==> config.mk <==
export PLATFORM = asap7
export DESIGN_NAME = bin_logic_sweep_ctrl_flat
export DESIGN_NICKNAME = d
export VERILOG_FILES = /design/src/rtl/bin_logic_pkg.sv /design/src/rtl/bin_logic_sweep_ctrl_if.sv /design/src/rtl/bin_logic_capture_pipe.sv /design/src/rtl/bin_logic_sweep_ctrl.sv /design/src/flat_wrapper.sv
export SDC_FILE = /design/constraint.sdc
export NUM_CORES = 1
export LEC_CHECK = 0
export BUFFER_PORTS_ARGS = -buffer_cell BUFx3_ASAP7_75t_R
export CAP_MARGIN = 20
export CELL_PAD_IN_SITES_DETAIL_PLACEMENT = 0
export CELL_PAD_IN_SITES_GLOBAL_PLACEMENT = 1
export CORE_MARGIN = 2
export CORE_UTILIZATION = 34
export CORNER = TC
export CTS_CLUSTER_SIZE = 40
export DETAILED_ROUTE_END_ITERATION = 10
export MAX_ROUTING_LAYER = M5
export PLACE_DENSITY_LB_ADDON = 0.1
export SYNTH_ARGS = -nofsm -noshare
export SYNTH_HDL_FRONTEND = slang
export SYNTH_HIERARCHICAL = 1
export SYNTH_MINIMUM_KEEP_SIZE = 0
export SYNTH_SLANG_ARGS = --single-unit
==> constraint.sdc <==
# times in ps, capacitances in fF
create_clock -name clk -period 600 [get_ports clk]
set_clock_uncertainty 20 [all_clocks]
set_input_delay 120 -clock clk [delete_from_list [all_inputs] [get_ports clk]]
set_output_delay 120 -clock clk [all_outputs]
set_load 2 [all_outputs]
==> src/rtl/bin_logic_pkg.sv <==
// bin_logic_pkg: shared state encoding, truth-table column constants and table-width helper
package bin_logic_pkg;
  typedef enum logic [1:0] {IDLE, SWEEP, DRAIN, DONE} state_t;
  localparam logic [15:0] COL_A = 16'h00FF;
  localparam logic [15:0] COL_B = 16'h0F0F;
  localparam logic [15:0] COL_C = 16'h3333;
  localparam logic [15:0] COL_D = 16'h5555;
  function automatic int tw_of(input int n_in);
    return 1 << n_in;
  endfunction
endpackage

==> src/rtl/bin_logic_sweep_ctrl_if.sv <==
// bin_logic_sweep_ctrl_if: host handshake and function-unit signals; BIN_LOGIC_EXPECT_CHECK_EN adds expect/mismatch
interface bin_logic_sweep_ctrl_if #(parameter int TW = 16);
  logic start;
  logic busy;
  logic done;
  logic table_valid;
  logic [TW-1:0] table_out;
  logic fa;
  logic fb;
  logic fc;
  logic fd;
  logic fx;
`ifdef BIN_LOGIC_EXPECT_CHECK_EN
  logic [TW-1:0] expect_tt;
  logic [TW-1:0] mismatch_mask;
  logic mismatch;
`endif
  modport master (
`ifdef BIN_LOGIC_EXPECT_CHECK_EN
    output expect_tt, input mismatch, mismatch_mask,
`endif
    output start, fx, input busy, done, table_valid, table_out, fa, fb, fc, fd
  );
  modport slave (
`ifdef BIN_LOGIC_EXPECT_CHECK_EN
    input expect_tt, output mismatch, mismatch_mask,
`endif
    input start, fx, output busy, done, table_valid, table_out, fa, fb, fc, fd
  );
endinterface

==> src/rtl/bin_logic_capture_pipe.sv <==
// bin_logic_capture_pipe: LAT-deep delay of {valid, column} matching the function unit latency
module bin_logic_capture_pipe #(
  parameter int N_IN = 4,
  parameter int LAT = 0
) (
  input  logic clk,
  input  logic rst,
  input  logic in_valid,
  input  logic [N_IN-1:0] in_col,
  output logic out_valid,
  output logic [N_IN-1:0] out_col
);
  if (LAT == 0) begin : g_wire
    logic unused_clk;
    assign unused_clk = clk ^ rst;
    assign out_valid = in_valid;
    assign out_col = in_col;
  end else begin : g_pipe
    logic [N_IN:0] stg [LAT];
    // shift the column tag alongside the unit's internal pipeline
    always_ff @(posedge clk or posedge rst)
      if (rst) for (int i = 0; i < LAT; i++) stg[i] <= '0;
      else begin
        stg[0] <= {in_valid, in_col};
        for (int i = 1; i < LAT; i++) stg[i] <= stg[i-1];
      end
    assign {out_valid, out_col} = stg[LAT-1];
  end
endmodule

==> src/rtl/bin_logic_sweep_ctrl.sv <==
// bin_logic_sweep_ctrl: sweeps all input columns through a function unit and builds its truth table; option BIN_LOGIC_EXPECT_CHECK_EN
module bin_logic_sweep_ctrl
  import bin_logic_pkg::*;
#(
  parameter int N_IN = 4,
  parameter int LAT = 0
) (
  input logic clk,
  input logic rst,
  bin_logic_sweep_ctrl_if.slave bus
);
  localparam int TW = tw_of(N_IN);
  state_t state;
  logic [N_IN-1:0] idx;
  logic [2:0] drain_cnt;
  logic p_valid;
  logic [N_IN-1:0] p_col;
`ifdef BIN_LOGIC_EXPECT_CHECK_EN
  logic [TW-1:0] exp_q;
`endif
  assign bus.fa = ~idx[3];
  assign bus.fb = ~idx[2];
  assign bus.fc = ~idx[1];
  assign bus.fd = ~idx[0];
  bin_logic_capture_pipe #(.N_IN(N_IN), .LAT(LAT)) u_pipe (
    .clk(clk), .rst(rst), .in_valid(state == SWEEP), .in_col(idx),
    .out_valid(p_valid), .out_col(p_col)
  );
  // sequencer: start/sweep/drain/done with registered handshake and table capture
  always_ff @(posedge clk or posedge rst)
    if (rst) begin
      state <= IDLE;
      idx <= '0;
      drain_cnt <= '0;
      bus.busy <= 1'b0;
      bus.done <= 1'b0;
      bus.table_valid <= 1'b0;
      bus.table_out <= '0;
`ifdef BIN_LOGIC_EXPECT_CHECK_EN
      exp_q <= '0;
      bus.mismatch <= 1'b0;
      bus.mismatch_mask <= '0;
`endif
    end else begin
      bus.done <= 1'b0;
      if (p_valid) bus.table_out[p_col] <= bus.fx;
      case (state)
        IDLE: if (bus.start) begin
          state <= SWEEP;
          idx <= '0;
          bus.table_out <= '0;
          bus.table_valid <= 1'b0;
          bus.busy <= 1'b1;
`ifdef BIN_LOGIC_EXPECT_CHECK_EN
          exp_q <= bus.expect_tt;
          bus.mismatch <= 1'b0;
          bus.mismatch_mask <= '0;
`endif
        end
        SWEEP: begin
          idx <= idx + 1'b1;
          drain_cnt <= '0;
          if (&idx) state <= (LAT > 0) ? DRAIN : DONE;
        end
        DRAIN: begin
          drain_cnt <= drain_cnt + 1'b1;
          if (drain_cnt == 3'(LAT - 1)) state <= DONE;
        end
        DONE: begin
          state <= IDLE;
          bus.done <= 1'b1;
          bus.table_valid <= 1'b1;
          bus.busy <= 1'b0;
`ifdef BIN_LOGIC_EXPECT_CHECK_EN
          bus.mismatch_mask <= bus.table_out ^ exp_q;
          bus.mismatch <= |(bus.table_out ^ exp_q);
`endif
        end
        default: state <= IDLE;
      endcase
    end
endmodule

==> src/flat_wrapper.sv <==
// flat-port wrapper written by rule: the top's interface ports become plain ports
module bin_logic_sweep_ctrl_flat import bin_logic_pkg::*;
#(
  parameter int N_IN = 4,
  parameter int LAT = 0
)
  (clk, rst, bus_start, bus_fx, bus_busy, bus_done, bus_table_valid, bus_table_out, bus_fa, bus_fb, bus_fc, bus_fd);
  bin_logic_sweep_ctrl_if #(.TW(16)) bus_i ();
  input logic clk;
  input logic rst;
  input wire logic [$bits(bus_i.start)-1:0] bus_start;
  input wire logic [$bits(bus_i.fx)-1:0] bus_fx;
  output wire logic [$bits(bus_i.busy)-1:0] bus_busy;
  output wire logic [$bits(bus_i.done)-1:0] bus_done;
  output wire logic [$bits(bus_i.table_valid)-1:0] bus_table_valid;
  output wire logic [$bits(bus_i.table_out)-1:0] bus_table_out;
  output wire logic [$bits(bus_i.fa)-1:0] bus_fa;
  output wire logic [$bits(bus_i.fb)-1:0] bus_fb;
  output wire logic [$bits(bus_i.fc)-1:0] bus_fc;
  output wire logic [$bits(bus_i.fd)-1:0] bus_fd;
  assign bus_i.start = bus_start;
  assign bus_i.fx = bus_fx;
  assign bus_busy = bus_i.busy;
  assign bus_done = bus_i.done;
  assign bus_table_valid = bus_i.table_valid;
  assign bus_table_out = bus_i.table_out;
  assign bus_fa = bus_i.fa;
  assign bus_fb = bus_i.fb;
  assign bus_fc = bus_i.fc;
  assign bus_fd = bus_i.fd;
  bin_logic_sweep_ctrl #(.N_IN(N_IN), .LAT(LAT)) u_core (.clk(clk), .rst(rst), .bus(bus_i));
endmodule
==> results_dict.tcl, run 1 <==
set metrics [dict create \
    result_of_the_run "finished clean" \
    path_class "flip-flop to flip-flop" \
    maxCapViolCount 0 \
    power_density_nw_per_um2 10300 \
    postSynthCellCount 175 \
    design.portCount 27 \
    relative_slew_slack_pct 26.2 \
    critPathArrivalTime_ps 380 \
    synth_seq_cells 28 \
    placed_cells_incl_taps 271 \
    routed_wl_um 446 \
    number_of_global_route_vias_before_repair 1490 \
    drt-initial-drc-count 59 \
    timing.critical_path.max_delay_family "flip-flops" \
    fraction_of_layout_cells_with_a_size_suffix_above_1_pct 28.6 \
    post_drt_wl_per_cell_um 1.62 \
    commonest_non_fill_non_tap_cell_in_the_layout "INVx1_ASAP7_75t_R" \
    fin_tns_setup_ps 0 \
    floorplan.initialDensity_pct 36.0 \
    power.ir.vdd_worst_uv 1540 \
    synth_cell_types 25 \
    most-common-layout-cells "INVx1_ASAP7_75t_R (34), DFFASRHQNx1_ASAP7_75t_R (28), TIEHIx1_ASAP7_75t_R (28), BUFx3_ASAP7_75t_R (26), AND3x1_ASAP7_75t_R (19)" \
    min_from "u_core/bus.busy$_DFFE_PP0P_" \
    synth.avg_cell_area_um2 0.131 \
    grt_setup_unrepaired "false" \
    cts-buffers-inserted 3 \
    timing.critical_path.cells "INVx1 > AND2x2 > INVx1 > OR3x1 > OA211x2 > AO21x2" \
    post-cts-setup-buffer-count 0 \
    clk_pin_slew_ps 49 \
    htreeDepth 1 \
    layoutNonFillerInstCount 275 \
    placed_area_um2 27.0 \
    vias 1570 \
    global_route.overflow_total 0 \
    cp_slowest_cell "DFFASRHQNx1_ASAP7_75t_R" \
    clock_latency_ps 53 \
    min-delay-path-class "flip-flop to flip-flop" \
    fp.coreArea_um2 63.8 \
    timing_max_transition_violations_final 0 \
    worst-slew-pin-transition_ps 236 \
    most_frequently_used_flop_master_after_synthesis "DFFASRHQNx1_ASAP7_75t_R" \
    path_common_cell "INVx1_ASAP7_75t_R" \
    die_w_um 12.2 \
    maximum_number_of_pins_on_one_net_before_global_route_repair 29 \
    ff_latch_area_um2 10.6 \
    grt_first_pass_wirelength_um 736 \
    grt.total_usage_pct 4.86 \
    area_growth_pct 19.0 \
    final_period_minus_worst_setup_slack_ps 345 \
    cts-resized-gates 0 \
    multi_input_comb_area_um2 9.58 \
    dr.pass1.iters 3 \
    syn_area_um2 23.0 \
    post-dp-hpwl_um 334 \
    m4RoutedLength_um 36 \
    worst_r2r_startpoint "u_core/state[0]$_DFFE_PP0P_" \
    diodes 0 \
    design.die.area_um2 149 \
    fin_area_um2 27.4 \
    m2Wirelength_um 188 \
    crit_path_launch_type "flip-flop" \
    crit_fanout 13 \
    chipHeight_um 12.2 \
    leakage_nw 18.1 \
    postSynth.asyncResetShare_pct 100 \
    route.antenna.remaining_nets 0 \
    cts_buffer_depth 2 \
    cp_num_cells 6 \
    path_buf_inv 2 \
    clock_sink_count 28 \
    worst_ep_required_ps 634 \
    finalWeightedCongestion 0.544 \
    root_buffer "BUFx2_ASAP7_75t_R" \
    routed_via_density 5.71 \
    port_buffers 26 \
    reg2regPathDepth 6 \
    nNetsFinal 222 \
    crit_path_max_incr_delay_ps 113 \
    setup_viol 0 \
    std_cell_rows 29 \
    postCtsHoldBufs 0 \
    finalHoldViolations 0 \
    worstHoldPathCells 1 \
    finalCritPeriodShare_pct 57.5 \
    critPathCaptureType "flip-flop" \
    cts_tree "done" \
    seq_area_frac_synth_pct 46.2 \
    clock.fmax_mhz 2900 \
    layout.filler_cells 356 \
    worst_setup_path_startpoint "u_core/state[0]$_DFFE_PP0P_" \
    ys_warn_count 34 \
    post-route-drc-count 0 \
    m3_wire_length_um 206 \
]
[power by group]
group | total [mW] | internal, mW | switching, mW
Sequential | 0.0962 | 0.0767 | 0.0195
Clock | 0.0279 | 0.0108 | 0.0171
Combinational | 0.157 | 0.0743 | 0.0824
[per-layer routing]
metal	part of all wire [%]	up-vias	global-route usage, %
M3	46	59	7.09
M1	-	619	-
M2	42	874	8.36
M5	3.1	0	1.14
M6	0	0	-
M4	8.1	18	1.59
M7	0	-	-
[kinds of logic (layout without fill, tap and decap cells)]
group / after synthesis / after routing / synth area share (%)
buffers and inverters: 50 / 65 / 12.0
AOI/OAI and AO/OA: 48 / 48 / 22.8
and+or+nand+nor: 47 / 47 / 18.1
DFF: 28 / 28 / 46.2
other: 1 / 28 / 0.190
xor gates and xnor gates: 1 / 1 / 0.698
[through the flow]
step | setup slack, ps | power [mW] | hold slack, ps | utilization [%]
finish | 255 | 0.281 | 35.9 | 42.9
global route | 242 | 0.295 | 37.5 | 42.9
CTS | 256 | 0.285 | 36.0 | 42.9
floorplan | 307 | 0.226 | 35.2 | -
global placement | 266 | 0.256 | 37.1 | 42.2
detailed placement | 262 | 0.258 | 37.4 | 42.2
[synthesized netlist by cell type (2+ instances only)]
cell type,n,area (um^2)
DFFASRHQNx1_ASAP7_75t_R,28,10.6
INVx1_ASAP7_75t_R,34,1.49
OR3x1_ASAP7_75t_R,3,0.262
AO21x2_ASAP7_75t_R,4,0.408
AND2x2_ASAP7_75t_R,5,0.437
AOI21x1_ASAP7_75t_R,11,1.28
AO21x1_ASAP7_75t_R,7,0.612
OAI22x1_ASAP7_75t_R,2,0.292
NAND2x1_ASAP7_75t_R,6,0.525
OA21x2_ASAP7_75t_R,14,1.43
NOR2x1_ASAP7_75t_R,10,0.875
BUFx2_ASAP7_75t_R,14,1.02
AO32x1_ASAP7_75t_R,3,0.350
AND3x1_ASAP7_75t_R,19,1.66
OA211x2_ASAP7_75t_R,5,0.583
[flip-flops by register name, summed over array words and instances (netlist names)]
signal	count
u_core/bus.table_out	16
u_core/idx	4
u_core/drain_cnt	3
u_core/state	2
u_core/bus.busy	1
u_core/bus.done	1
u_core/bus.table_valid	1
[final cells by class]
cell class | instances | share of cell area (%)
Inverter | 35 | 5.81
Tie cell | 28 | 4.48
Multi-Input combinational cell | 96 | 35.0
Timing Repair Buffer | 26 | 8.31
Tap cell | 58 | 6.18
Clock buffer | 4 | 1.44
Sequential cell | 28 | 38.8
[path summary, 6_finish.rpt]
path | end | slack, ps
hold reg to reg | u_core/bus.busy$_DFFE_PP0P_ | 36
hold / removal | u_core/bus.busy$_DFFE_PP0P_ | 36
min in group asynchronous | u_core/bus.table_valid$_DFFE_PP0P_ | 99
setup / recovery | u_core/bus.table_out[4]$_DFF_PP0_ | 255
setup reg to reg | u_core/bus.table_out[4]$_DFF_PP0_ | 255
max in group asynchronous | u_core/bus.table_out[8]$_DFF_PP0_ | 423
Note: power is estimated with default switching activity, not from simulation.
==> run 2: changes to the inputs <==
--- a/config.mk
+++ b/config.mk
@@ -5,6 +5,7 @@
 export SDC_FILE = /design/constraint.sdc
 export NUM_CORES = 1
 export LEC_CHECK = 0
+export ABC_AREA = 1
 export BUFFER_PORTS_ARGS = -buffer_cell BUFx3_ASAP7_75t_R
 export CAP_MARGIN = 20
 export CELL_PAD_IN_SITES_DETAIL_PLACEMENT = 0
==> constraint.sdc (replaced) <==
# times in ps, capacitances in fF
create_clock -name clk -period 290 [get_ports clk]
set_clock_uncertainty 20 [all_clocks]
set_input_delay 58 -clock clk [delete_from_list [all_inputs] [get_ports clk]]
set_output_delay 58 -clock clk [all_outputs]
set_load 2 [all_outputs]
==> run 2 against run 1 <==
Total power up 100%. Wire length up 3.4%. Critical path depth up 2. Worst hold slack worse by 32 ps. Highest routed layer unchanged.
==> results_dict.tcl, run 2 <==
set metrics [dict create \
    result_of_the_run "finished clean" \
    commonest_non_fill_non_tap_cell_in_the_layout "INVx1_ASAP7_75t_R" \
    maxCapViolCount 0 \
    critPathCaptureType "flip-flop" \
    route.antenna.remaining_nets 0 \
    synth.avg_cell_area_um2 0.127 \
    cts-resized-gates 0 \
    worstHoldPathCells 3 \
    worst_hold_path.endpoint "u_core/bus.table_out[9]$_DFF_PP0_" \
    dr.pass1.iters 2 \
    clock_sink_count 28 \
    maximum_number_of_pins_on_one_net_before_global_route_repair 29 \
    most_frequently_used_flop_master_after_synthesis "DFFASRHQNx1_ASAP7_75t_R" \
    design.portCount 27 \
    grt_setup_unrepaired "false" \
    post-dp-hpwl_um 363 \
    drt-initial-drc-count 30 \
    finalWeightedCongestion 0.562 \
    area_growth_pct 22.0 \
    ys_warn_count 34 \
    timing_max_transition_violations_final 0 \
    crit_path_max_incr_delay_ps 76 \
    diodes 0 \
    chipHeight_um 12.5 \
    crit_fanout 5 \
    synth.top_cells.by_area "DFFASRHQNx1_ASAP7_75t_R (43%), OAI21x1_ASAP7_75t_R (10%), NOR2x1_ASAP7_75t_R (9.2%), INVx1_ASAP7_75t_R (7.5%), NAND2x1_ASAP7_75t_R (7.5%)" \
    timing.critical_path.max_delay_family "simple AND/OR/NAND/NOR gates" \
    finalHoldViolations 0 \
    min-delay-path-class "primary input to flip-flop" \
    synth.most_common_cell "INVx1_ASAP7_75t_R" \
    clock.fmax_mhz 3700 \
    regToRegSetupSlack_ps 19 \
    synth_cell_types 23 \
    postSynth.asyncResetShare_pct 100 \
    postLayoutSetupSlackWorst_ps 19.4 \
    routed_wl_um 461 \
    most-common-layout-cells "INVx1_ASAP7_75t_R (42), BUFx3_ASAP7_75t_R (36), DFFASRHQNx1_ASAP7_75t_R (28), TIEHIx1_ASAP7_75t_R (28), NOR2x1_ASAP7_75t_R (25)" \
    layout.filler_cells 380 \
    postSynthCellCount 193 \
    worst-slew-pin-transition_ps 86.4 \
    post-place-ws_ps 22.8 \
    fp.coreArea_um2 68.2 \
    clk_pin_slew_ps 45 \
    post-cts-setup-buffer-count 0 \
    postCtsHoldBufs 0 \
    post-route-drc-count 0 \
    global_route.overflow_total 0 \
    crit_path_launch_type "flip-flop" \
    synth_top_area_share_pct 43.2 \
    yosys.area_share.adder_pct 0 \
    power.ir.vdd_worst_uv 3270 \
    yosys.area_share.simple_pct 28.6 \
    crit-reg2reg-capture "u_core/bus.table_out[10]$_DFF_PP0_" \
    setup_viol 0 \
    root_buffer "BUFx2_ASAP7_75t_R" \
    nNetsFinal 255 \
    grt.total_usage_pct 4.87 \
    worst_r2r_startpoint "u_core/state[1]$_DFFE_PP0P_" \
    fin_tns_setup_ps 0 \
    routed_via_density 5.11 \
    finalCritPeriodShare_pct 93.3 \
    cts_buffer_depth 2 \
    post_drt_wl_per_cell_um 1.49 \
    critPathArrivalTime_ps 289 \
    vias 1580 \
    synth_seq_cells 28 \
    grt_first_pass_wirelength_um 746 \
    synth_comb_area_leader "simple AND/OR/NAND/NOR gates" \
    number_of_global_route_vias_before_repair 1522 \
    seq_area_frac_synth_pct 43.2 \
    port_buffers 26 \
    leakage_nw 22.3 \
    floorplan.initialDensity_pct 36.0 \
    clock_latency_ps 52 \
    largest_reg_flops 16 \
    synthTopCellsByCount "INVx1_ASAP7_75t_R (42), DFFASRHQNx1_ASAP7_75t_R (28), NOR2x1_ASAP7_75t_R (26)" \
    synth-xor-area-share_pct 1.30 \
    design.die.area_um2 156 \
    power_density_nw_per_um2 18800 \
    area_fraction_in_compound_gates_after_synthesis_pct 14.4 \
    final_period_minus_worst_setup_slack_ps 271 \
    std_cell_rows 30 \
    min_from "bus_fx" \
    htreeDepth 1 \
    fin_hold_ws_ps 3.40 \
    cts_tree "done" \
    path_class "flip-flop to flip-flop" \
    timing.critical_path.cells "INVx3 > NOR2x1 > INVx1 > NOR2x2 > NAND2x2 > INVx1 > AND3x1 > NOR2x1" \
    synth_largest_area_cell "DFFASRHQNx1_ASAP7_75t_R" \
    cts-buffers-inserted 3 \
    final_core_utilization_pct 44.0 \
    path_buf_inv 3 \
    die_w_um 12.5 \
    cp_slowest_cell "DFFASRHQNx1_ASAP7_75t_R" \
    reg2regPathDepth 8 \
    relative_slew_slack_pct 73.0 \
    reg.largest.list "u_core/bus.table_out x16, u_core/idx x4, u_core/drain_cnt x3" \
    worst_ep_required_ps 309 \
    fraction_of_layout_cells_with_a_size_suffix_above_1_pct 23.7 \
    regMostFlops "u_core/bus.table_out" \
    syn_area_um2 24.6 \
]
[run 2: how the worst max path moves through the flow]
stage	depth (start not counted)	end	slack (ps)	from
after floorplan	10	u_core/bus.table_out[2]$_DFF_PP0_	4	u_core/state[1]$_DFFE_PP0P_
after detailed placement	8	u_core/bus.table_out[2]$_DFF_PP0_	23	u_core/state[1]$_DFFE_PP0P_
after global routing	8	u_core/bus.table_out[2]$_DFF_PP0_	7	u_core/state[1]$_DFFE_PP0P_
after global placement	8	u_core/bus.table_out[2]$_DFF_PP0_	28	u_core/state[1]$_DFFE_PP0P_
final	8	u_core/bus.table_out[10]$_DFF_PP0_	19	u_core/state[1]$_DFFE_PP0P_
after CTS	8	u_core/bus.table_out[10]$_DFF_PP0_	18	u_core/state[1]$_DFFE_PP0P_
[run 2: power breakdown]
part | internal, mW | switching, mW
Clock | 0.0109 | 0.0340
Sequential | 0.150 | 0.0291
Combinational | 0.143 | 0.197
Total | 0.303 | 0.260
[run 2: worst register-to-register path: cells and delay by family, from the launching register on]
kind          cells  stage delay (ps)
simple gates      5              102
flops             1               76
buf+inv           3               59
[run 2: through the flow]
step	total power [mW]	cells	area (um^2)
after floorplan	0.455	220	26.0
after global placement	0.528	306	29.8
after detailed placement	0.529	306	29.8
after CTS	0.572	309	30.0
after global routing	0.593	309	30.0
final	0.564	309	30.0
[run 2: per-layer routing]
layer	wire length (um)	vias to the layer above	global-route usage, %
M1	-	660	-
M2	183	845	8.15
M3	214	55	7.27
M4	35	20	1.35
M5	27	0	1.51
M6	0	0	-
M7	0	-	-
[run 2: kinds of logic after synthesis]
family	after synthesis
flops	28
simple gates	77
xor+xnor	2
other cells	1
buf+inv	54
compound gates	31
[run 2: area by class of cell]
type                       count  area, um^2  area share [%]
multi-input combinational    110        11.1            36.9
sequential                    28        10.6            35.4
timing repair buffer          36        3.15            10.5
inverter                      44        1.97            6.56
tap                           60        1.75            5.83
tie                           28        1.22            4.08
clock buffer                   3       0.219           0.729
==> run 3: changes to the inputs <==
--- a/config.mk
+++ b/config.mk
@@ -5,7 +5,6 @@
 export SDC_FILE = /design/constraint.sdc
 export NUM_CORES = 1
 export LEC_CHECK = 0
-export ABC_AREA = 1
 export BUFFER_PORTS_ARGS = -buffer_cell BUFx3_ASAP7_75t_R
 export CAP_MARGIN = 20
 export CELL_PAD_IN_SITES_DETAIL_PLACEMENT = 0
@@ -22,3 +21,4 @@
 export SYNTH_HIERARCHICAL = 1
 export SYNTH_MINIMUM_KEEP_SIZE = 0
 export SYNTH_SLANG_ARGS = --single-unit
+export TNS_END_PERCENT = 30
==> run 3 against run 2 <==
Critical path type unchanged. Worst hold slack better by 6.1 ps. Combinational power is 5% higher. Critical endpoint is now u_core/bus.table_out[4]$_DFF_PP0_. Largest power group unchanged. Wire length is 3.7% higher. Cell count is 8.7% lower. Die area is 4.5% lower.
==> results_dict.tcl, run 3 (synthesis results as in run 1) <==
set metrics [dict create \
    fin_tns_setup_ps 0 \
    reg2regPathDepth 6 \
    diodes 0 \
    routed_via_density 5.71 \
    routed_wl_um 478 \
    maximum_number_of_pins_on_one_net_before_global_route_repair 29 \
    route.antenna.remaining_nets 0 \
    finalPower_mw 0.586 \
    worst-slew-pin-transition_ps 86.2 \
    postCtsHoldBufs 0 \
    fraction_of_layout_cells_with_a_size_suffix_above_1_pct 31.3 \
    grt_setup_unrepaired "false" \
    root_buffer "BUFx2_ASAP7_75t_R" \
    final_core_utilization_pct 43.7 \
    design.portCount 27 \
    final_period_minus_worst_setup_slack_ps 272 \
    clock.fmax_mhz 3680 \
    most-common-layout-cells "BUFx3_ASAP7_75t_R (34), INVx1_ASAP7_75t_R (33), DFFASRHQNx1_ASAP7_75t_R (28), TIEHIx1_ASAP7_75t_R (28), AND3x1_ASAP7_75t_R (19)" \
    post-route-drc-count 0 \
    finalWeightedCongestion 0.550 \
    setup_viol 0 \
    nNetsFinal 230 \
    crit_path_launch_type "flip-flop" \
    grt.total_usage_pct 5.10 \
    placed_cells_incl_taps 279 \
    std_cell_rows 29 \
    clock_sink_count 28 \
    clk_pin_slew_ps 45 \
    fin_hold_ws_ps 9.49 \
    number_of_global_route_vias_before_repair 1516 \
    crit_fanout 8 \
    ff_latch_area_um2 10.6 \
    design.die.area_um2 149 \
    power.ir.vdd_worst_uv 3720 \
    worst_r2r_startpoint "u_core/state[0]$_DFFE_PP0P_" \
    post-cts-setup-buffer-count 0 \
    commonest_non_fill_non_tap_cell_in_the_layout "BUFx3_ASAP7_75t_R" \
    power_density_nw_per_um2 21000 \
    floorplan.initialDensity_pct 36.0 \
    finalHoldViolations 0 \
    cts-buffers-inserted 3 \
    power_switching_share_pct 42.6 \
    path_class "flip-flop to flip-flop" \
    internal_power_mw 0.336 \
    area_growth_pct 21.4 \
    largest_reg_flops 16 \
    htreeDepth 1 \
    crit-reg2reg-capture "u_core/bus.table_out[4]$_DFF_PP0_" \
    cts_tree "done" \
    layout.filler_cells 361 \
    critPathArrivalTime_ps 306 \
    fp.coreArea_um2 63.8 \
    relative_slew_slack_pct 73.1 \
    clock_latency_ps 52 \
    p_seq_share_pct 31.6 \
    cts-resized-gates 0 \
    post_drt_wl_per_cell_um 1.70 \
    worst_setup_path_startpoint "u_core/state[0]$_DFFE_PP0P_" \
    worst_ep_required_ps 324 \
    vias 1610 \
    drt-initial-drc-count 52 \
    port_buffers 26 \
    post-dp-hpwl_um 357 \
    timing_max_transition_violations_final 0 \
    layoutNonFillerInstCount 282 \
    finalCritPeriodShare_pct 93.8 \
    multi_input_comb_area_um2 9.58 \
    maxCapViolCount 0 \
    cts_buffer_depth 2 \
    reg.largest.list "u_core/bus.table_out x16, u_core/idx x4, u_core/drain_cnt x3" \
    regToRegSetupSlack_ps 18 \
    global_route.overflow_total 0 \
    power_frac_clock_pct 7.6 \
    chipHeight_um 12.2 \
    result_of_the_run "finished clean" \
    comb_power_share_pct 60.8 \
    dr.pass1.iters 2 \
    grt_first_pass_wirelength_um 763 \
    critPathCaptureType "flip-flop" \
    regMostFlops "u_core/bus.table_out" \
    die_w_um 12.2 \
    leakage_nw 19.0 \
    min-delay-path-class "primary input to asynchronous set/reset pin" \
    power.switching_mw 0.250 \
]
run 3: cell types whose count changed in the layout (fill, tap and decap cells not counted), moves of 4 or more:
cell	change
NAND2x1_ASAP7_75t_R	-13
NOR2x1_ASAP7_75t_R	-15
AOI21x1_ASAP7_75t_R	+9
INVx1_ASAP7_75t_R	-9
NAND2x2_ASAP7_75t_R	-4
OAI21x1_ASAP7_75t_R	-20
OA21x2_ASAP7_75t_R	+13
OA211x2_ASAP7_75t_R	+5
AO21x2_ASAP7_75t_R	+4
run 3: worst max-delay path by stage:
stage	to	cells after the start
detailed placement	u_core/bus.table_out[4]$_DFF_PP0_	6
CTS	u_core/bus.table_out[4]$_DFF_PP0_	6
global placement	u_core/bus.table_out[4]$_DFF_PP0_	6
global route	u_core/bus.table_out[13]$_DFF_PP0_	5
floorplan	u_core/bus.table_out[4]$_DFF_PP0_	8
finish	u_core/bus.table_out[4]$_DFF_PP0_	6
run 3: area by class of cell:
| cell class | count | share of cell area [%] |
|---|---|---|
| inverters | 35 | 5.75 |
| multi-input cells | 96 | 34.3 |
| clock buffers | 3 | 0.784 |
| well taps | 58 | 6.06 |
| tie cells | 28 | 4.39 |
| repair buffers | 34 | 10.7 |
| flip-flops and latches | 28 | 38.0 |
run 3: critical path, cell delays in order (launching register included):
cell and delay, ps:
DFFASRHQNx1_ASAP7_75t_R 73, INVx2_ASAP7_75t_R 19, AND2x2_ASAP7_75t_R 29, INVx1_ASAP7_75t_R 10, OR3x1_ASAP7_75t_R 52, OA211x2_ASAP7_75t_R 45, AO21x2_ASAP7_75t_R 25
run 3: metal layers:
| metal | track usage (%) | vias up | wire [um] |
|---|---|---|---|
| M3 | 7.92 | 62 | 234 |
| M4 | 1.59 | 16 | 38 |
| M1 | - | 634 | - |
| M7 | - | - | 0 |
| M6 | - | 0 | 0 |
| M2 | 8.32 | 898 | 189 |
| M5 | 1.20 | 0 | 15 |
run 3: stage by stage:
| stage | worst slack, ps | instance area [um^2] |
|---|---|---|
| after floorplan | 3.92 | 24.2 |
| after global placement | 25.0 | 27.7 |
| after detailed placement | 22.4 | 27.7 |
| after CTS | 18.8 | 27.9 |
| after global routing | 11.1 | 27.9 |
| final | 18.0 | 27.9 |
run 3: power groups by stage:
stage	Sequential [mW]	Combinational (mW)	Clock, mW
global route	0.188	0.377	0.0494
detailed placement	0.190	0.360	0
floorplan	0.199	0.270	0
global placement	0.189	0.357	0
CTS	0.186	0.362	0.0458
finish	0.185	0.356	0.0446
